The PDK used here is ASAP7 with modified .lib files: the timing, capacitance and power values were changed, while the .lef, .gds and wire RC files are unchanged. All results below are for the modified .lib, and differ from what the original PDK gives.

===== config.mk =====
export PLATFORM = asap7
export DESIGN_NAME = riscv_fetch_unit
export DESIGN_NICKNAME = d
export VERILOG_FILES = /design/src/rtl/riscv_fetch_pkg.sv /design/src/rtl/fetch_fifo.sv /design/src/rtl/riscv_fetch_unit.sv
export SDC_FILE = /design/constraint.sdc
export NUM_CORES = 1
export LEC_CHECK = 0
export BC_NLDM_LIB_FILES = /design/modified/asap7sc7p5t_AO_RVT_FF_nldm_211120.lib /design/modified/asap7sc7p5t_INVBUF_RVT_FF_nldm_220122.lib /design/modified/asap7sc7p5t_OA_RVT_FF_nldm_211120.lib /design/modified/asap7sc7p5t_SIMPLE_RVT_FF_nldm_211120.lib /design/modified/asap7sc7p5t_SEQ_RVT_FF_nldm_220123.lib
export BUFFER_PORTS_ARGS = -buffer_cell BUFx3_ASAP7_75t_R
export CAP_MARGIN = 0
export CORE_UTILIZATION = 57
export CORNER = BC
export CTS_CLUSTER_DIAMETER = 8
export DETAILED_ROUTE_END_ITERATION = 10
export GPL_TIMING_DRIVEN = 1
export MAX_ROUTING_LAYER = M5
export PLACE_DENSITY = 0.79
export SLEW_MARGIN = 0
export SYNTH_ARGS = -nofsm -noshare
export SYNTH_HDL_FRONTEND = slang
export SYNTH_SLANG_ARGS = --single-unit

===== constraint.sdc =====
# times in ps, capacitances in fF
create_clock -name clk -period 400 [get_ports clk]
set_input_delay 20 -clock clk [delete_from_list [all_inputs] [get_ports clk]]
set_output_delay 20 -clock clk [all_outputs]
set_load 5 [all_outputs]

===== src/rtl/riscv_fetch_pkg.sv =====
// Shared types and constants for the instruction fetch stage.
package riscv_fetch_pkg;

   localparam int INST_W  = 32;
   localparam int PC_W    = 64;
   localparam int ENTRY_W = PC_W + INST_W;

   // Fetch sequencer states.
   typedef enum logic [1:0] {
      ST_RUN     = 2'd0,
      ST_WAIT    = 2'd1,
      ST_DISCARD = 2'd2,
      ST_STOPPED = 2'd3
   } fetch_state_e;

   // Clear the byte offset so every fetch address is word aligned.
   function automatic logic [PC_W-1:0] align_pc(input logic [PC_W-1:0] pc);
      return pc & ~64'd3;
   endfunction

endpackage


===== src/rtl/fetch_fifo.sv =====
// Synchronous FIFO holding prefetched {pc, inst} entries.
// Flush has priority over push and pop; the head is presented with no bypass.
module fetch_fifo #(
   parameter int WIDTH = 8,
   parameter int DEPTH = 4
) (
   input  logic                       clk,
   input  logic                       reset,
   input  logic                       push,
   input  logic [WIDTH-1:0]           wdata,
   input  logic                       pop,
   input  logic                       flush,
   output logic [WIDTH-1:0]           rdata,
   output logic [$clog2(DEPTH+1)-1:0] count,
   output logic                       full,
   output logic                       empty
);

   localparam int PW = (DEPTH > 1) ? $clog2(DEPTH) : 1;
   localparam int CW = $clog2(DEPTH + 1);

   logic [WIDTH-1:0] mem_r [DEPTH];
   logic [PW-1:0]    wr_ptr_r;
   logic [PW-1:0]    rd_ptr_r;
   logic [CW-1:0]    count_r;
   logic             do_push_s;
   logic             do_pop_s;

   assign full      = (count_r == CW'(DEPTH));
   assign empty     = (count_r == {CW{1'b0}});
   assign do_pop_s  = pop && !empty;
   assign do_push_s = push && (!full || do_pop_s);
   assign rdata     = empty ? {WIDTH{1'b0}} : mem_r[rd_ptr_r];
   assign count     = count_r;

   // Pointer and occupancy bookkeeping; pointers wrap naturally (power-of-two depth).
   always_ff @(posedge clk) begin
      if (reset || flush) begin
         wr_ptr_r <= {PW{1'b0}};
         rd_ptr_r <= {PW{1'b0}};
         count_r  <= {CW{1'b0}};
      end else begin
         if (do_push_s) begin
            wr_ptr_r <= wr_ptr_r + PW'(1);
         end
         if (do_pop_s) begin
            rd_ptr_r <= rd_ptr_r + PW'(1);
         end
         count_r <= count_r + CW'(do_push_s) - CW'(do_pop_s);
      end
   end

   // Entry storage; contents are only meaningful below the count, so no reset.
   always_ff @(posedge clk) begin
      if (do_push_s && !flush && !reset) begin
         mem_r[wr_ptr_r] <= wdata;
      end
   end

endmodule


===== src/rtl/riscv_fetch_unit.sv =====
// Instruction fetch stage: owns the fetch PC, keeps at most one request in
// flight to instruction memory and buffers responses for the ID stage.
module riscv_fetch_unit
   import riscv_fetch_pkg::*;
#(
   parameter int          DEPTH    = 4,
   parameter logic [63:0] RESET_PC = 64'h0
) (
   input  logic        clk,
   input  logic        reset,
   output logic        imem_req,
   output logic [63:0] imem_addr,
   input  logic        imem_ready,
   input  logic        imem_rvalid,
   input  logic [31:0] imem_rdata,
   input  logic        redirect,
   input  logic [63:0] redirect_pc,
   input  logic        halt_fetch,
   output logic        id_valid,
   output logic [31:0] id_inst,
   output logic [63:0] id_pc,
   input  logic        id_ready
);

   localparam int CW = $clog2(DEPTH + 1);

   fetch_state_e      state_r;
   fetch_state_e      state_nxt_s;
   logic [PC_W-1:0]   fpc_r;
   logic [PC_W-1:0]   fpc_nxt_s;
   logic              stop_r;
   logic              stop_nxt_s;
   logic              req_s;
   logic              accept_s;
   logic              push_s;
   logic              pop_s;
   logic              flush_s;
   logic [ENTRY_W-1:0] push_data_s;
   logic [ENTRY_W-1:0] fifo_rdata_s;
   logic [CW-1:0]     fifo_count_s;
   logic              fifo_full_s;
   logic              fifo_empty_s;

   // Request only from RUN while a slot is free; nothing is outstanding in RUN.
   always_comb begin
      req_s = 1'b0;
      if (!reset && (state_r == ST_RUN) && (fifo_count_s < CW'(DEPTH))) begin
         req_s = 1'b1;
      end else begin
         req_s = 1'b0;
      end
   end

   assign imem_req    = req_s;
   assign imem_addr   = reset ? {PC_W{1'b0}} : fpc_r;
   assign accept_s    = req_s && imem_ready;
   assign flush_s     = redirect || halt_fetch;
   assign pop_s       = id_valid && id_ready;
   // fpc already advanced past the outstanding request, so its PC is fpc - 4.
   assign push_data_s = {fpc_r - 64'd4, imem_rdata};

   // Next-state, fetch PC and stop flag; halt outranks redirect, both drop any push.
   always_comb begin
      state_nxt_s = state_r;
      fpc_nxt_s   = fpc_r;
      stop_nxt_s  = stop_r;
      push_s      = 1'b0;
      case (state_r)
         ST_RUN: begin
            if (accept_s) begin
               state_nxt_s = ST_WAIT;
               fpc_nxt_s   = fpc_r + 64'd4;
            end else begin
               state_nxt_s = ST_RUN;
            end
         end
         ST_WAIT: begin
            if (imem_rvalid) begin
               push_s      = 1'b1;
               state_nxt_s = ST_RUN;
            end else begin
               state_nxt_s = ST_WAIT;
            end
         end
         ST_DISCARD: begin
            if (imem_rvalid) begin
               state_nxt_s = stop_r ? ST_STOPPED : ST_RUN;
            end else begin
               state_nxt_s = ST_DISCARD;
            end
         end
         ST_STOPPED: begin
            state_nxt_s = ST_STOPPED;
         end
         default: begin
            state_nxt_s = ST_RUN;
         end
      endcase

      if (halt_fetch) begin
         stop_nxt_s = 1'b1;
         push_s     = 1'b0;
         case (state_r)
            ST_RUN:     state_nxt_s = accept_s ? ST_DISCARD : ST_STOPPED;
            ST_WAIT:    state_nxt_s = imem_rvalid ? ST_STOPPED : ST_DISCARD;
            ST_DISCARD: state_nxt_s = imem_rvalid ? ST_STOPPED : ST_DISCARD;
            default:    state_nxt_s = ST_STOPPED;
         endcase
      end else if (redirect) begin
         fpc_nxt_s = align_pc(redirect_pc);
         push_s    = 1'b0;
         case (state_r)
            ST_RUN:  state_nxt_s = accept_s ? ST_DISCARD : ST_RUN;
            ST_WAIT: state_nxt_s = imem_rvalid ? ST_RUN : ST_DISCARD;
            default: state_nxt_s = state_nxt_s;
         endcase
      end else begin
         stop_nxt_s = stop_r;
      end
   end

   // Sequencer state, fetch PC and sticky stop flag.
   always_ff @(posedge clk) begin
      if (reset) begin
         state_r <= ST_RUN;
         fpc_r   <= RESET_PC;
         stop_r  <= 1'b0;
      end else begin
         state_r <= state_nxt_s;
         fpc_r   <= fpc_nxt_s;
         stop_r  <= stop_nxt_s;
      end
   end

   fetch_fifo #(
      .WIDTH (ENTRY_W),
      .DEPTH (DEPTH)
   ) u_fifo (
      .clk   (clk),
      .reset (reset),
      .push  (push_s && !fifo_full_s),
      .wdata (push_data_s),
      .pop   (pop_s),
      .flush (flush_s),
      .rdata (fifo_rdata_s),
      .count (fifo_count_s),
      .full  (fifo_full_s),
      .empty (fifo_empty_s)
   );

   assign id_valid = !fifo_empty_s;
   assign id_inst  = fifo_rdata_s[INST_W-1:0];
   assign id_pc    = fifo_rdata_s[ENTRY_W-1:INST_W];

endmodule


===== asap7_excerpts/config.mk =====
# Some lines of asap7/config.mk
# A value set with ?= is a default, which the design's own settings replace.
export DONT_USE_CELLS          = *x1p*_ASAP7* *xp*_ASAP7*
export DONT_USE_CELLS          += SDF* ICG*
export IO_PLACER_H             ?= M4
export IO_PLACER_V             ?= M5
export PLACE_DENSITY ?= 0.60
export MIN_ROUTING_LAYER       ?= M2
export MIN_CLK_ROUTING_LAYER   ?= M4
export MAX_ROUTING_LAYER       ?= M7

===== asap7_excerpts/tech.lef =====
# Some lines of asap7/lef/asap7_tech_1x_201209.lef
LAYER M2
  TYPE ROUTING ;
  DIRECTION HORIZONTAL ;
  WIDTH 0.018 ;
  PITCH 0.045 0.036 ;
END M2
LAYER M3
  TYPE ROUTING ;
  DIRECTION VERTICAL ;
  PITCH 0.036 ;
  WIDTH 0.018 ;
END M3
LAYER M4
  TYPE ROUTING ;
  DIRECTION HORIZONTAL ;
  PITCH 0.048 ;
  WIDTH 0.024 ;
END M4
LAYER M5
  TYPE ROUTING ;
  DIRECTION VERTICAL ;
  PITCH 0.048 ;
  WIDTH 0.024 ;
END M5
LAYER M6
  TYPE ROUTING ;
  DIRECTION HORIZONTAL ;
  PITCH 0.064 ;
  WIDTH 0.032 ;
END M6
LAYER M7
  TYPE ROUTING ;
  DIRECTION VERTICAL ;
  PITCH 0.064 ;
  WIDTH 0.032 ;
  TYPE ROUTING ;
  DIRECTION VERTICAL ;
END M7
# Some lines of asap7/lef/asap7sc7p5t_28_R_1x_220121a.lef
SITE asap7sc7p5t
  CLASS CORE ;
  SIZE 0.054 BY 0.270 ;
END asap7sc7p5t

===== asap7_excerpts/setRC.tcl =====
# Some lines of asap7/setRC.tcl
# Resistance in kohm and capacitance in fF, per um of wire. Final timing uses extracted values instead.
set_layer_rc -layer M2 -resistance 4.62311E-02 -capacitance 1.84542E-01
set_layer_rc -layer M3 -resistance 3.63251E-02 -capacitance 1.53955E-01
set_layer_rc -layer M4 -resistance 2.03083E-02 -capacitance 1.89434E-01
set_layer_rc -layer M5 -resistance 1.93005E-02 -capacitance 1.71593E-01
set_layer_rc -layer M6 -resistance 1.18619E-02 -capacitance 1.76146E-01
set_layer_rc -layer M7 -resistance 1.25311E-02 -capacitance 1.47030E-01
set_wire_rc -signal -resistance 3.23151E-02 -capacitance 1.73323E-01
set_wire_rc -clock -resistance 5.13971E-02 -capacitance 1.44549E-01

===== asap7_excerpts/modified/cells.lib =====
/* modified .lib (not the original values) */
/* Excerpt of the modified library that the flow read. It holds, for a selection of cell families,
   the type with the most total area after synthesis (run 1). Some cells of the worst setup path
   after synthesis (run 1) are included. Some of that path's arcs have their delay table, with only
   the index points near the path's slews and loads. Further tables are examples, with their first
   few index points only. Units and nominal conditions, the same in each file, are given once.
   Everything else is left out. */
/* /design/modified/asap7sc7p5t_AO_RVT_FF_nldm_211120.lib (modified) */
library (asap7sc7p5t_AO_RVT_FF_nldm_211120) {
  delay_model : table_lookup;
  capacitive_load_unit (1,ff);
  leakage_power_unit : "1pW";
  time_unit : "1ps";
  voltage_unit : "1V";
  input_threshold_pct_fall : 50;
  input_threshold_pct_rise : 50;
  nom_voltage : 0.77;
  output_threshold_pct_fall : 50;
  output_threshold_pct_rise : 50;
  slew_lower_threshold_pct_fall : 10;
  slew_lower_threshold_pct_rise : 10;
  slew_upper_threshold_pct_fall : 90;
  slew_upper_threshold_pct_rise : 90;
  lu_table_template (delay_template_7x7_x1) {
    variable_1 : input_net_transition;
    variable_2 : total_output_net_capacitance;
  }
  power_lut_template (power_template_7x7_x1) {
    variable_1 : input_transition_time;
    variable_2 : total_output_net_capacitance;
  }
  cell (AO21x1_ASAP7_75t_R) {
    area : 0.08748;
    leakage_power () {
      value : 45.1083;
    }
    pin (Y) {
      direction : output;
      function : "(A1 * A2) + (B)";
      internal_power () {
        related_pin : "B";
        when : "(!A1 * !A2)";
        rise_power (power_template_7x7_x1) {
          index_1 ("5, 10");
          index_2 ("0.72, 1.44");
          values ( \
            "0.0896854, 0.0939046", \
            "0.085379, 0.0888509" \
          );
        }
      }
    }
    pin (A1) {
      direction : input;
      capacitance : 0.669609;
    }
    pin (A2) {
      direction : input;
      capacitance : 0.684907;
    }
    pin (B) {
      direction : input;
      capacitance : 0.68522;
    }
  }
  cell (AO21x2_ASAP7_75t_R) {
    area : 0.10206;
    pin (Y) {
      direction : output;
      function : "(A1 * A2) + (B)";
      timing () {
        related_pin : "A2";
        timing_sense : positive_unate;
        timing_type : combinational;
        cell_rise (delay_template_7x7_x1) {
          index_1 ("10, 20");
          index_2 ("1.44, 2.88");
          values ( \
            "26.8526, 30.8924", \
            "31.0682, 35.1509" \
          );
        }
      }
    }
    pin (A1) {
      direction : input;
      capacitance : 0.669206;
    }
    pin (A2) {
      direction : input;
      capacitance : 0.686403;
    }
    pin (B) {
      direction : input;
      capacitance : 0.686676;
    }
  }
}
/* /design/modified/asap7sc7p5t_INVBUF_RVT_FF_nldm_220122.lib (modified) */
library (asap7sc7p5t_INVBUF_RVT_FF_nldm_211120) {
  lu_table_template (delay_template_7x7_x1) {
    variable_1 : input_net_transition;
    variable_2 : total_output_net_capacitance;
  }
  cell (BUFx2_ASAP7_75t_R) {
    area : 0.0729;
    leakage_power () {
      value : 49.5778;
    }
    pin (Y) {
      direction : output;
      function : "A";
    }
    pin (A) {
      direction : input;
      capacitance : 0.646287;
    }
  }
  cell (BUFx3_ASAP7_75t_R) {
    area : 0.08748;
    pin (Y) {
      direction : output;
      function : "A";
      timing () {
        related_pin : "A";
        timing_sense : positive_unate;
        timing_type : combinational;
        cell_fall (delay_template_7x7_x1) {
          index_1 ("10, 20, 40");
          index_2 ("5.76, 11.52");
          values ( \
            "26.9845, 34.1359", \
            "31.582, 38.7525", \
            "38.7826, 46.0942" \
          );
        }
      }
    }
    pin (A) {
      direction : input;
      capacitance : 0.776735;
    }
  }
  cell (INVx1_ASAP7_75t_R) {
    area : 0.04374;
    leakage_power () {
      value : 19.2436;
    }
    pin (Y) {
      direction : output;
      function : "!A";
      timing () {
        related_pin : "A";
        timing_sense : negative_unate;
        timing_type : combinational;
        cell_rise (delay_template_7x7_x1) {
          index_1 ("5, 10");
          index_2 ("0.72, 1.44");
          values ( \
            "5.76583, 7.9582", \
            "7.40664, 9.8251" \
          );
        }
      }
    }
    pin (A) {
      direction : input;
      capacitance : 0.670042;
    }
  }
}
/* /design/modified/asap7sc7p5t_OA_RVT_FF_nldm_211120.lib (modified) */
library (asap7sc7p5t_OA_RVT_FF_nldm_211120) {
  lu_table_template (delay_template_7x7_x1) {
    variable_1 : input_net_transition;
    variable_2 : total_output_net_capacitance;
  }
  cell (OA211x2_ASAP7_75t_R) {
    area : 0.11664;
    leakage_power () {
      value : 113.166;
    }
    pin (Y) {
      direction : output;
      function : "(A1 * B * C) + (A2 * B * C)";
      timing () {
        related_pin : "A1";
        timing_sense : positive_unate;
        timing_type : combinational;
        cell_rise (delay_template_7x7_x1) {
          index_1 ("5, 10, 20");
          index_2 ("1.44, 2.88, 5.76");
          values ( \
            "20.5205, 23.5781, 28.6281", \
            "22.0254, 24.9815, 30.0558", \
            "24.9228, 27.9507, 33.0059" \
          );
        }
      }
    }
    pin (A1) {
      direction : input;
      capacitance : 0.503284;
    }
    pin (A2) {
      direction : input;
      capacitance : 0.53049;
    }
    pin (B) {
      direction : input;
      capacitance : 0.406426;
    }
    pin (C) {
      direction : input;
      capacitance : 0.415953;
    }
  }
}
/* /design/modified/asap7sc7p5t_SIMPLE_RVT_FF_nldm_211120.lib (modified) */
library (asap7sc7p5t_SIMPLE_RVT_FF_nldm_250407) {
  lu_table_template (delay_template_7x7) {
    variable_1 : input_net_transition;
    variable_2 : total_output_net_capacitance;
  }
  power_lut_template (power_template_7x7) {
    variable_1 : input_transition_time;
    variable_2 : total_output_net_capacitance;
  }
  cell (AND2x2_ASAP7_75t_R) {
    area : 0.08748;
    cell_leakage_power : 99.6146;
    leakage_power () {
      value : 99.6146;
    }
    pin (Y) {
      direction : output;
      function : "(A * B)";
      timing () {
        related_pin : "A";
        timing_sense : positive_unate;
        timing_type : combinational;
        cell_rise (delay_template_7x7) {
          index_1 ("5, 10, 20");
          index_2 ("1.44, 2.88");
          values ( \
            "13.7802, 16.1398", \
            "14.7, 17.0573", \
            "16.3415, 18.7114" \
          );
        }
      }
    }
    pin (A) {
      direction : input;
      capacitance : 0.537251;
    }
    pin (B) {
      direction : input;
      capacitance : 0.54816;
    }
  }
  cell (NAND2x1_ASAP7_75t_R) {
    area : 0.08748;
    cell_leakage_power : 62.7996;
    leakage_power () {
      value : 62.7996;
    }
    pin (Y) {
      direction : output;
      function : "(!A) + (!B)";
      timing () {
        related_pin : "A";
        timing_sense : negative_unate;
        timing_type : combinational;
        cell_rise (delay_template_7x7) {
          index_1 ("5, 10");
          index_2 ("0.72, 1.44");
          values ( \
            "8.06514, 10.1475", \
            "9.76974, 11.8645" \
          );
        }
      }
      internal_power () {
        related_pin : "B";
        rise_power (power_template_7x7) {
          index_1 ("5, 10");
          index_2 ("0.72, 1.44, 2.88");
          values ( \
            "0.292661, 0.319973, 0.344963", \
            "0.266924, 0.29062, 0.318182" \
          );
        }
      }
    }
    pin (A) {
      direction : input;
      capacitance : 1.44583;
    }
    pin (B) {
      direction : input;
      capacitance : 1.44794;
    }
  }
  cell (NOR2x1_ASAP7_75t_R) {
    area : 0.08748;
    cell_leakage_power : 46.3316;
    leakage_power () {
      value : 46.3316;
    }
    pin (Y) {
      direction : output;
      function : "(!A * !B)";
      timing () {
        related_pin : "A";
        timing_sense : negative_unate;
        timing_type : combinational;
        cell_rise (delay_template_7x7) {
          index_1 ("5, 10, 20");
          index_2 ("0.72, 1.44, 2.88");
          values ( \
            "9.81613, 12.5491, 17.8944", \
            "11.5793, 14.3995, 19.7716", \
            "13.8509, 17.2133, 23.1826" \
          );
        }
      }
    }
    pin (A) {
      direction : input;
      capacitance : 1.44896;
    }
    pin (B) {
      direction : input;
      capacitance : 1.46857;
    }
  }
  cell (OR4x1_ASAP7_75t_R) {
    area : 0.10206;
    cell_leakage_power : 51.2176;
    leakage_power () {
      value : 51.2176;
    }
    pin (Y) {
      direction : output;
      function : "(A) + (B) + (C) + (D)";
      timing () {
        related_pin : "B";
        timing_sense : positive_unate;
        timing_type : combinational;
        cell_fall (delay_template_7x7) {
          index_1 ("10, 20, 40");
          index_2 ("0.72, 1.44, 2.88, 5.76");
          values ( \
            "26.4138, 29.4906, 34.5207, 42.9951", \
            "28.704, 31.7731, 36.8055, 45.2885", \
            "32.8234, 36.0119, 41.1205, 49.7183" \
          );
        }
      }
    }
    pin (A) {
      direction : input;
      capacitance : 0.702915;
    }
    pin (B) {
      direction : input;
      capacitance : 0.6566;
    }
    pin (C) {
      direction : input;
      capacitance : 0.655197;
    }
    pin (D) {
      direction : input;
      capacitance : 0.674574;
    }
  }
  cell (OR5x1_ASAP7_75t_R) {
    area : 0.11664;
    pin (Y) {
      direction : output;
      function : "(A) + (B) + (C) + (D) + (E)";
      timing () {
        related_pin : "E";
        timing_sense : positive_unate;
        timing_type : combinational;
        cell_fall (delay_template_7x7) {
          index_1 ("10, 20, 40, 80");
          index_2 ("0.72, 1.44, 2.88, 5.76");
          values ( \
            "34.608, 37.9969, 43.5208, 52.6099", \
            "36.1642, 39.5558, 45.0719, 54.1475", \
            "38.7083, 42.1157, 47.6376, 56.7469", \
            "41.9293, 45.4431, 51.1307, 60.3697" \
          );
        }
      }
    }
    pin (A) {
      direction : input;
      capacitance : 0.607054;
    }
    pin (B) {
      direction : input;
      capacitance : 0.559051;
    }
    pin (C) {
      direction : input;
      capacitance : 0.556907;
    }
    pin (D) {
      direction : input;
      capacitance : 0.557342;
    }
    pin (E) {
      direction : input;
      capacitance : 0.600964;
    }
  }
  cell (TIELOx1_ASAP7_75t_R) {
    area : 0.04374;
    cell_leakage_power : 0.842978;
    leakage_power () {
      value : 0.842978;
    }
    pin (L) {
      direction : output;
      function : "0";
    }
  }
  cell (XNOR2x2_ASAP7_75t_R) {
    area : 0.16038;
    cell_leakage_power : 121.948;
    leakage_power () {
      value : 121.948;
    }
    pin (Y) {
      direction : output;
      function : "(A * B) + (!A * !B)";
    }
    pin (A) {
      direction : input;
      capacitance : 0.984838;
    }
    pin (B) {
      direction : input;
      capacitance : 0.923049;
    }
  }
  cell (XOR2x2_ASAP7_75t_R) {
    area : 0.16038;
    pin (Y) {
      direction : output;
      function : "(A * !B) + (!A * B)";
      timing () {
        related_pin : "B";
        timing_sense : non_unate;
        timing_type : combinational;
        cell_rise (delay_template_7x7) {
          index_1 ("10, 20");
          index_2 ("1.44, 2.88");
          values ( \
            "38.596, 42.5871", \
            "43.0955, 47.0831" \
          );
        }
      }
    }
    pin (A) {
      direction : input;
      capacitance : 0.906202;
    }
    pin (B) {
      direction : input;
      capacitance : 0.984383;
    }
  }
}
/* /design/modified/asap7sc7p5t_SEQ_RVT_FF_nldm_220123.lib (modified) */
library (asap7sc7p5t_SEQ_RVT_FF_nldm_220123) {
  lu_table_template (delay_template_7x7) {
    variable_1 : input_net_transition;
    variable_2 : total_output_net_capacitance;
  }
  power_lut_template (passive_power_template_7x1) {
    variable_1 : input_transition_time;
  }
  cell (DFFHQNx1_ASAP7_75t_R) {
    area : 0.2916;
    leakage_power () {
      value : 158.233;
    }
    pin (QN) {
      direction : output;
      function : "IQN";
      timing () {
        related_pin : "CLK";
        timing_sense : non_unate;
        timing_type : rising_edge;
        cell_fall (delay_template_7x7) {
          index_1 ("5, 10");
          index_2 ("0.72, 1.44");
          values ( \
            "29.9655, 33.2838", \
            "31.3838, 34.7049" \
          );
        }
      }
    }
    pin (CLK) {
      direction : input;
      capacitance : 0.689053;
      internal_power () {
        when : "(!D * !QN)";
        fall_power (passive_power_template_7x1) {
          index_1 ("5, 10, 20");
          values ( \
            "0.664244, 0.658882, 0.65411" \
          );
        }
      }
    }
    pin (D) {
      direction : input;
      capacitance : 0.820182;
    }
    ff (IQN,IQNN) {
      clocked_on : "CLK";
      next_state : "!D";
    }
  }
}

(results with the modified .lib)
; The excerpt's cells in the synthesized netlist (run 1)
[synth_cell_usage]
columns = cell_type, count, total_area_um2
row1 = DFFHQNx1, 450, 131.220
row2 = NAND2x1, 310, 27.119
row3 = AO21x1, 306, 26.769
row4 = OA211x2, 203, 23.678
row5 = AND2x2, 216, 18.896
row6 = BUFx2, 223, 16.257
row7 = NOR2x1, 176, 15.396
row8 = XNOR2x2, 72, 11.547
row9 = INVx1, 217, 9.492
row10 = OR4x1, 65, 6.634
row11 = XOR2x2, 25, 4.010
row12 = OR5x1, 27, 3.149
row13 = BUFx3, 26, 2.274
row14 = AO21x2, 1, 0.102
row15 = TIELOx1, 1, 0.044
row16 = other types (25), 500, 52.517
row17 = total, 2818, 349.104

; Cell delays on the worst setup path before layout (run 1)
; No wires, ideal clock.
[synth_launch]
path_type = flip-flop to flip-flop
launch_clock_arrival_ps = 0.0
[synth_arcs]
columns = cell_type, arc, edges, input_slew_ps, load_fF, cell_delay_ps, out_arrival_ps
row1 = DFFHQNx1, CLK to QN, rise to fall, 0.0, 0.78, 28.8, 28.8
row2 = BUFx3, A to Y, fall to fall, 12.3, 6.84, 29.4, 58.2
row3 = OR5x1, E to Y, fall to fall, 21.7, 1.95, 41.7, 99.9
row4 = OR5x1, E to Y, fall to fall, 19.2, 0.78, 36.3, 136.2
row5 = BUFx3, A to Y, fall to fall, 12.6, 5.88, 28.3, 164.6
row6 = OR4x1, B to Y, fall to fall, 19.4, 2.25, 34.5, 199.1
row7 = OR5x1, E to Y, fall to fall, 18.9, 0.98, 37.2, 236.3
row8 = XOR2x2, B to Y, fall to rise, 14.0, 0.69, 38.3, 274.6
row9 = AO21x2, A2 to Y, rise to rise, 10.8, 0.82, 25.5, 300.0
[synth_path_end]
t_arrival_ps = 300.0
required_ps = 386.1
path_slack_ps = 86.1

(results with the modified .lib)
==> impl_metrics.tcl, run 1 <==
set metrics [dict create \
    status "finished, final reports clean" \
    numPortBuffers 258 \
    syn_area_per_cell_um2 0.124 \
    worstHoldPathCells 6 \
    nNetsFinal 3479 \
    slowest_stage "DFFHQNx3" \
    routabilityCongestion 0.711 \
    fill_cells 2773 \
    synth_fa_ha_area_share_pct 0 \
    num_rows 91 \
    reg2regPathDepth 8 \
    die_w_um 26.7 \
    grt_max_degree 68 \
    overflow 0 \
    fin_crit_ps 392 \
    path_cells "BUFx12f -> OA211x2 -> OA21x2 -> BUFx3" \
    synthTopCellsByCount "DFFHQNx1 (450), NAND2x1 (310), AO21x1 (306)" \
    vias 28200 \
    holdPathEnd "u_fifo.mem_r[1][31]" \
    setup-violations-final 0 \
    cts_buffer_depth 3 \
    drtAntennaViolNets 0 \
    peakVddDrop_v 0.00478 \
    critPathMaxFanout 44 \
    synth_top_cell_by_area "DFFHQNx1" \
    grt_pass1_vias 26200 \
    worstPathRequired_ps 380 \
    seqCellArea_um2 131 \
    cts_htree_levels 1 \
    ys_ff_latch 450 \
    finalSetupTns_ps 0 \
    critPathKind "flip-flop to output port" \
    drive_gt1_share_pct 47.8 \
    hold_viol 0 \
    cts_buffers 31 \
    syn_area_um2 349 \
    max_stage_delay_ps 82 \
    min_path_type "input pin to flip-flop" \
    r2r_start "u_fifo.count[2]" \
    path_clk_slew_ps 32 \
    slew_violations 0 \
    dp_hpwl_mm 5.49 \
    ios 265 \
    worstSetupStartpointType "flip-flop" \
    post_synth_and_or_nand_nor_area_fraction_pct 26.4 \
    clkSinkCount 450 \
    worstMarginPinSlew_ps 218 \
    drt-initial-drc-count 836 \
    start_util_pct 57.6 \
    routed_wl_mm 9.06 \
    diodes 0 \
    drc 0 \
    vias_per_cell 7.87 \
    grt_pass1_wl_mm 13.6 \
    synthCells 2818 \
    slew_headroom_pct 31.9 \
    worstPathArrival_ps 373 \
    rsz0062_at_grt "false" \
    synth_area_leaders "DFFHQNx1 (38%), NAND2x1 (7.8%), AO21x1 (7.7%), OA211x2 (6.8%), OA21x2 (6.5%)" \
    powerDensity_nw_per_um2 10400 \
    synth_seq_area_share_pct 37.6 \
    ys_types 40 \
    min_period_over_period_pct 98.1 \
    grt.total_usage_pct 19.2 \
    power.leakage_nw 259 \
    skew_ps 14.8 \
    synth-compound-area-share_pct 22.8 \
    dpl_cell_area_um2 363 \
    yosysWarningCount 1 \
    r2r_slack_ps 9 \
    cts_tree "done" \
    hold_start "imem_rdata[31]" \
    die_h_um 26.7 \
    fmax_mhz 2550 \
    yosysTopAreaCellShare_pct 37.6 \
    cts-root-buf "BUFx8" \
    yosys.cell_count.top_type "DFFHQNx1" \
    dieArea_um2 715 \
    synth_comb_area_leader "simple AND/OR/NAND/NOR gates" \
    reg2reg_to "u_fifo.mem_r[1][3]" \
    design_area_um2 415 \
    synth_top_flop_cell "DFFHQNx1" \
    core_um2 606 \
    synth-async-reset-ratio_pct 0 \
    synth_xor_area_share_pct 4.46 \
    cap_violations 0 \
    wire_per_inst_um 2.53 \
    cp-end-kind "output port" \
    multi_input_area_um2 188 \
    synthToLayoutAreaGrowth_pct 18.8 \
    firstDrtPassIters 4 \
    clock_latency_ps 126 \
]
metrics by stage:
stage	power [W]	util [%]	setup slack (ps)	hold WS (ps)	cells
after floorplan	0.00241	-	86.1	27.4	2821
final	0.00431	68.4	7.50	4.45	3582
after detailed placement	0.00251	59.9	50.6	41.6	3059
after CTS	0.00429	68.2	5.13	0.246	3579
after global routing	0.00439	68.4	4.97	1.53	3582
after global placement	0.00250	59.9	54.2	41.2	3059
flip-flops by register name, summed over array words and instances (netlist names), named ones only:
| name | count |
|---|---|
| u_fifo.mem_r | 376 |
| fpc_r | 62 |
| u_fifo.count | 3 |
| state_r | 2 |
| u_fifo.rd_ptr_r | 2 |
| u_fifo.wr_ptr_r | 2 |
| stop_r | 1 |
worst max path at each step:
stage	endpoint	slack (ps)	depth (start not counted)
5_1_grt	u_fifo.mem_r[1][3]	5	8
4_1_cts	id_inst[28]	5	5
2_1_floorplan	fpc_r[35]	86	8
6_report	id_inst[7]	8	4
3_3_place_gp	u_fifo.mem_r[1][3]	54	8
3_5_place_dp	u_fifo.mem_r[1][6]	51	8
placed cells by master (no fill, tap or decap), types with 3 or more instances in the layout:
cell	instances
OR2x2	31
AO32x1	8
BUFx12f	7
NAND2x1	310
AND2x2	216
OR5x1	27
BUFx2	463
BUFx3	286
AND5x1	15
INVx1	218
AND3x1	73
NOR2x2	3
OAI21x1	15
XOR2x2	25
AO221x1	3
CKINVDCx16	3
TIELOx1	4
OA21x2	223
AOI21x1	9
AO21x1	306
OR4x1	64
BUFx8	3
OR3x2	3
AND4x1	38
INVx5	3
BUFx6f	21
NOR2x1	174
NOR3x1	6
OR3x1	51
XNOR2x2	72
BUFx16f	32
OA211x2	203
DFFHQNx1	448
cell type report:
class,count,area share [%]
multi-input cells,1891,45.2
flip-flops and latches,450,31.7
repair buffers,781,15.5
clock buffers,35,2.60
inverters,217,2.29
clock inverters,22,1.39
well taps,182,1.28
tie cells,4,0.0422
metal layers:
metal  track usage (%)  up-vias  routed length [µm]
M1                   -    10600                   -
M2                32.5    14900                3050
M3                31.6     2291                4500
M4                3.18      366                1100
M5                4.14        0                 407
M6                   -        0                   0
M7                   -        -                   0
cells by family (layout without fill, tap and decap cells):
family,count (synthesis),count (layout)
XOR/XNOR,97,97
AO/OA/AOI/OAI,779,779
AND/OR/NAND/NOR,1014,1015
other,1,4
buffers and inverters,477,1055
flip-flops,450,450
timing repair:
| item | 4_1_cts | 5_1_grt |
|---|---|---|
| endpoints found under the setup margin | 83 | 58 |
| pin swaps | 0 | 1 |
| cloned | 0 | 1 |
| setup buffers | 1 | 1 |
| gates resized for setup | 6 | 10 |
| endpoints found under the hold margin | 214 | 1 |
| hold buffers | 462 | 1 |
power breakdown:
| part | internal (W) | switching [W] |
|---|---|---|
| clock network | 0.000810 | 0.000924 |
| registers | 0.00169 | 0.000152 |
| logic | 0.000431 | 0.000297 |
worst max-delay path: cells and delay by family (launching register included):
kind            cells  cell delay, ps
flops               1              82
compound gates      2              61
buf+inv             2              71
Power figures use the tool's default switching activity.
==> inputs of run 2 (changes only) <==
- ABC_AREA: not set -> 1
(results with the modified .lib)
==> run 2 against run 1 <==
Effect of this change: the run now ends with negative setup slack unresolved; cell count increased by 13%; clock skew increased by 1.3 ps; critical path depth increased by 1; highest routed layer unchanged; critical path type unchanged; via count increased by 7.8%.
==> impl_metrics.tcl, run 2 <==
set metrics [dict create \
    cts_tree "done" \
    synth_top_cell_by_area "DFFHQNx1" \
    dpl_cell_area_um2 392 \
    grt_pass1_wl_mm 14.7 \
    clock_latency_ps 131 \
    yosysWarningCount 1 \
    final_core_util_pct 70.9 \
    setup_slack_ps -26.4 \
    cpLargestDelayFamily "compound AO/OA/AOI/OAI gates" \
    slowest_stage "AO21x1" \
    r2r_slack_ps 21 \
    instances_no_fill 4048 \
    largest_reg_flops 376 \
    design_area_um2 458 \
    wl_m4_um 999 \
    worstMarginPinSlew_ps 223 \
    clkSinkCount 450 \
    vias 30400 \
    synthCells 3063 \
    numPortBuffers 258 \
    worstHoldPathCells 8 \
    wl_m3_mm 5.18 \
    violations "negative setup slack" \
    drtAntennaViolNets 0 \
    die_h_um 27.5 \
    synth-async-reset-ratio_pct 0 \
    powerDensity_nw_per_um2 9610 \
    regMostFlops "u_fifo.mem_r" \
    cp-end-kind "output port" \
    routed_wl_mm 10.0 \
    yosysTopAreaCellShare_pct 35.3 \
    min_period_over_period_pct 107 \
    mostFrequentLayoutCells "BUFx2 (534), AND2x2 (469), DFFHQNx1 (448), OAI21x1 (405), NAND2x1 (345)" \
    diodes 0 \
    overflow 0 \
    grt.busiest_layer "M2" \
    drive_gt1_share_pct 48.9 \
    fin_crit_ps 426 \
    fmax_mhz 2350 \
    die_w_um 27.5 \
    wl_m2_mm 3.47 \
    path_clk_slew_ps 25 \
    drc 0 \
    reg2regPathDepth 12 \
    yosys.cell_count.top_type "AND2x2" \
    final_common_cell "BUFx2" \
    skew_ps 16.1 \
    ios 265 \
    hold_start "redirect_pc[57]" \
    nNetsFinal 3892 \
    power.leakage_nw 288 \
    path_cells "BUFx16f -> AO21x1 -> OAI21x1 -> AND2x2 -> BUFx4f" \
    min_path_type "input pin to flip-flop" \
    start_util_pct 57.5 \
    synthTopCellsByCount "AND2x2 (469), DFFHQNx1 (450), OAI21x1 (405)" \
    cts-root-buf "BUFx8" \
    m4_usage_pct 2.44 \
    grt_max_degree 89 \
    r2r_start "state_r[1]" \
    holdPathEnd "fpc_r[57]" \
    synth_area_leaders "DFFHQNx1 (35%), OAI21x1 (13%), AND2x2 (11%), NAND2x1 (8.1%), AO21x1 (7.0%)" \
    drt-initial-drc-count 581 \
    dp_hpwl_mm 6.37 \
    grt_use_m2_pct 32.7 \
    syn_area_per_cell_um2 0.121 \
    rsz0062_at_grt "true" \
    status "finished with violations" \
    slew_violations 0 \
    ys_types 32 \
    core_um2 647 \
    syn_area_um2 372 \
    peakVddDrop_v 0.00565 \
    cts_buffer_depth 3 \
    grt_pass1_vias 28200 \
    worstPathArrival_ps 406 \
    max_stage_delay_ps 63 \
    ys_ff_latch 450 \
    worstSetupStartpointType "flip-flop" \
    vias_per_cell 7.50 \
    cap_violations 0 \
    slew_headroom_pct 30.4 \
    hold_viol 0 \
    dieArea_um2 759 \
    routabilityCongestion 0.717 \
    place_inst 3419 \
    firstDrtPassIters 4 \
    reg2reg_to "fpc_r[61]" \
    wire_per_inst_um 2.47 \
    worstPathRequired_ps 380 \
    cts_htree_levels 1 \
    num_rows 94 \
    critPathBufInv 2 \
    synth_seq_area_share_pct 35.3 \
    grt.total_usage_pct 19.2 \
    setup-violations-final 59 \
    synthToLayoutAreaGrowth_pct 23.3 \
    synth_top_flop_cell "DFFHQNx1" \
    critPathKind "flip-flop to output port" \
    use_m3_pct 32.4 \
    cts_buffers 30 \
    critPathMaxFanout 88 \
]
[run 2: how the worst max path moves through the flow]
stage                           from                  end  slack [ps]  cells past startpoint
after floorplan           state_r[0]  u_fifo.mem_r[0][46]         122                     11
after global placement         reset            fpc_r[61]          76                     10
after detailed placement       reset            fpc_r[61]          74                     10
after CTS                  flip-flop            id_pc[41]          -6                      6
after global routing       flip-flop            id_pc[59]         -24                      5
final                      flip-flop            id_pc[57]         -26                      5
[run 2: final cells by class]
class	instances	area, µm²
flip-flops and latches	450	131
multi-input cells	2195	215
fillers	2899	188
repair buffers	884	78.1
tie cells	4	0.175
clock inverters	23	6.74
well taps	236	6.88
clock buffers	32	9.83
repair inverters	4	0.350
inverters	220	10.0
[run 2: report_power, final]
group          switching [W]  internal, W
clock network       0.000939     0.000760
logic               0.000445     0.000461
registers           0.000100      0.00170
total                0.00148      0.00292
[run 2: stage by stage]
step | power (W) | hold WS (ps) | TNS [ps] | worst slack (ps)
after floorplan | 0.00250 | 26.0 | 0 | 122
after global routing | 0.00450 | 3.26 | -902 | -23.8
after detailed placement | 0.00263 | 33.6 | 0 | 73.8
after CTS | 0.00439 | 0.150 | -51.1 | -5.56
final | 0.00441 | 9.34 | -577 | -26.4
after global placement | 0.00262 | 33.1 | 0 | 75.5
[run 2: layer usage]
layer  share of wire, %  up-vias
M1                    -    11500
M2                   35    16400
M3                   52     2176
M4                   10      286
M5                  3.7        0
M6                    0        0
M7                    0        -
[run 2: cell families (layout without fill, tap and decap cells)]
kind of cell	after synthesis	in the layout	share of synthesized area, %
AO/OA/AOI/OAI	971	971	27.2
XOR/XNOR	61	61	2.63
buffers and inverters	419	1163	6.98
flip-flops	450	450	35.3
other	1	4	0.0118
AND/OR/NAND/NOR	1161	1163	27.8
[run 2: what timing repair did]
action	4_1_cts	5_1_grt
resized for setup	63	112
setup endpoints to repair	93	94
setup buffers	5	14
hold buffers	534	0
hold endpoints to repair	207	0
gates cloned	6	16
pin swaps	20	12
[run 2: worst min-delay path, cell delays in order]
cell,delay (ps)
BUFx2,16
BUFx2,20
BUFx3,18
BUFx2,20
OAI21x1,9
BUFx2,21
OAI21x1,7
BUFx2,20
==> inputs of run 3 (changes only) <==
- SETUP_SLACK_MARGIN: not set -> 5.0
(results with the modified .lib)
==> run 3 against run 2 <==
Effect of this change: the flow still finishes with violations (negative setup slack); highest routed layer unchanged; fmax increased by 3.9%; critical path depth up 2; first-iteration DRC count is 0.34% higher; clock-buffer cell count stayed put; largest power group unchanged; cell count about the same; critical endpoint is now id_pc[21].
==> impl_metrics.tcl, run 3 (synthesis gave the netlist of run 2 again) <==
set metrics [dict create \
    synthToLayoutAreaGrowth_pct 24.1 \
    ios 265 \
    min_period_over_period_pct 103 \
    path_clk_slew_ps 27 \
    hold_ws_ps 7.24 \
    reg2reg_to "fpc_r[61]" \
    rsz0062_at_grt "true" \
    finalSetupTns_ps -185 \
    m4_usage_pct 2.59 \
    dp_hpwl_mm 6.37 \
    slew_headroom_pct 34.9 \
    cap_violations 0 \
    final_core_util_pct 71.3 \
    vias 30600 \
    r2r_start "state_r[1]" \
    multi_input_area_um2 215 \
    powerDensity_nw_per_um2 9550 \
    routed_wl_mm 10.2 \
    cp-end-kind "output port" \
    cpLargestDelayFamily "buffers and inverters" \
    cts_buffer_depth 3 \
    start_util_pct 57.5 \
    min_path_type "input pin to flip-flop" \
    fin_crit_ps 410 \
    grt_pass1_wl_mm 14.9 \
    worstHoldPathCells 7 \
    die_w_um 27.5 \
    drive_gt1_share_pct 48.9 \
    worstPathRequired_ps 380 \
    cts_tree "done" \
    grt.busiest_layer "M3" \
    mostFrequentLayoutCells "BUFx2 (534), AND2x2 (469), DFFHQNx1 (448), OAI21x1 (405), NAND2x1 (345)" \
    largest_reg_flops 376 \
    grt_max_degree 89 \
    worstSetupStartpointType "flip-flop" \
    seqCellArea_um2 131 \
    r2r_slack_ps 19 \
    cts_buffers 30 \
    cp_common_cell "AND2x2" \
    numPortBuffers 258 \
    regMostFlops "u_fifo.mem_r" \
    vias_per_cell 7.55 \
    grt_use_m2_pct 33.2 \
    grt_pass1_vias 28400 \
    diodes 0 \
    peakVddDrop_v 0.00629 \
    clkSinkCount 450 \
    grt.total_usage_pct 19.6 \
    setup-violations-final 51 \
    num_rows 94 \
    firstDrtPassIters 4 \
    hold_viol 0 \
    drc 0 \
    cp.depth 7 \
    critPathBufInv 4 \
    die_h_um 27.5 \
    status "finished with violations" \
    critPathMaxFanout 32 \
    total_power_w 0.00441 \
    slew_violations 0 \
    worstMarginPinSlew_ps 208 \
    slowest_stage "DFFHQNx3" \
    critPathKind "flip-flop to output port" \
    worstPathArrival_ps 390 \
    violations "negative setup slack" \
    endpoint "id_pc[21]" \
    clock_latency_ps 132 \
    cts-root-buf "BUFx8" \
    drt-initial-drc-count 583 \
    final_common_cell "BUFx2" \
    path_cells "BUFx12f -> BUFx3 -> BUFx10 -> AND2x2 -> OAI21x1 -> AND2x2 -> BUFx6f" \
    use_m3_pct 33.3 \
    max_stage_delay_ps 65 \
    power.leakage_nw 291 \
    drtAntennaViolNets 0 \
    fmax_mhz 2440 \
    dieArea_um2 759 \
    skew_ps 17.2 \
    overflow 0 \
    nNetsFinal 3895 \
    reg2regPathDepth 12 \
    wire_per_inst_um 2.51 \
    core_um2 647 \
    fill_cells 2879 \
    routabilityCongestion 0.717 \
    cts_htree_levels 1 \
    setup_slack_ps -10.4 \
]
==> run 3: repair_timing <==
action,CTS,global route
hold buffers,534,0
setup endpoints to repair,94,95
pin swaps,12,29
setup buffers,12,3
gates cloned,13,15
endpoints found under the hold margin,207,0
resized for setup,142,101
==> run 3: worst reg2reg max path: cells and delay by family (launching register included) <==
family	cells	stage delay (ps)
and+or+nand+nor	5	106
DFF	1	54
buffers and inverters	5	155
AOI/OAI and AO/OA	2	48
==> run 3: worst min path at each step <==
stage / startpoint / endpoint / slack, ps
2_1_floorplan: redirect_pc[62] / fpc_r[62] / 26
3_3_place_gp: u_fifo.mem_r[3][47] / u_fifo.mem_r[3][47] / 33
3_5_place_dp: u_fifo.mem_r[2][47] / u_fifo.mem_r[2][47] / 34
4_1_cts: redirect_pc[30] / fpc_r[30] / 0.1
5_1_grt: redirect_pc[30] / fpc_r[30] / 3
6_report: redirect / state_r[1] / 7
==> run 3: cell type report <==
cell class | instances | share of cell area (%)
multi-input combinational | 2195 | 46.6
clock inverter | 23 | 1.46
inverter | 220 | 2.20
tie | 4 | 0.0379
timing repair inverter | 4 | 0.130
tap | 236 | 1.49
sequential | 450 | 28.5
timing repair buffer | 887 | 17.5
clock buffer | 32 | 2.13
==> run 3: stage by stage <==
stage | cells | area, µm² | setup WS, ps
2_1_floorplan | 3066 | 372 | 122
3_5_place_dp | 3419 | 392 | 73.8
4_1_cts | 4033 | 456 | -2.30
6_report | 4051 | 461 | -10.4
3_3_place_gp | 3419 | 392 | 75.5
5_1_grt | 4051 | 461 | -13.8
==> run 3: routing by layer <==
layer	part of all wire (%)	routed length, µm
M7	0	0
M6	0	0
M5	3.6	371
M4	10	1050
M3	52	5260
M2	34	3490
==> run 3: power by group <==
part	internal (W)	total (W)	switching (W)
combinational	0.000461	0.000907	0.000446
clock	0.000760	0.00170	0.000940
sequential	0.00170	0.00180	0.000101
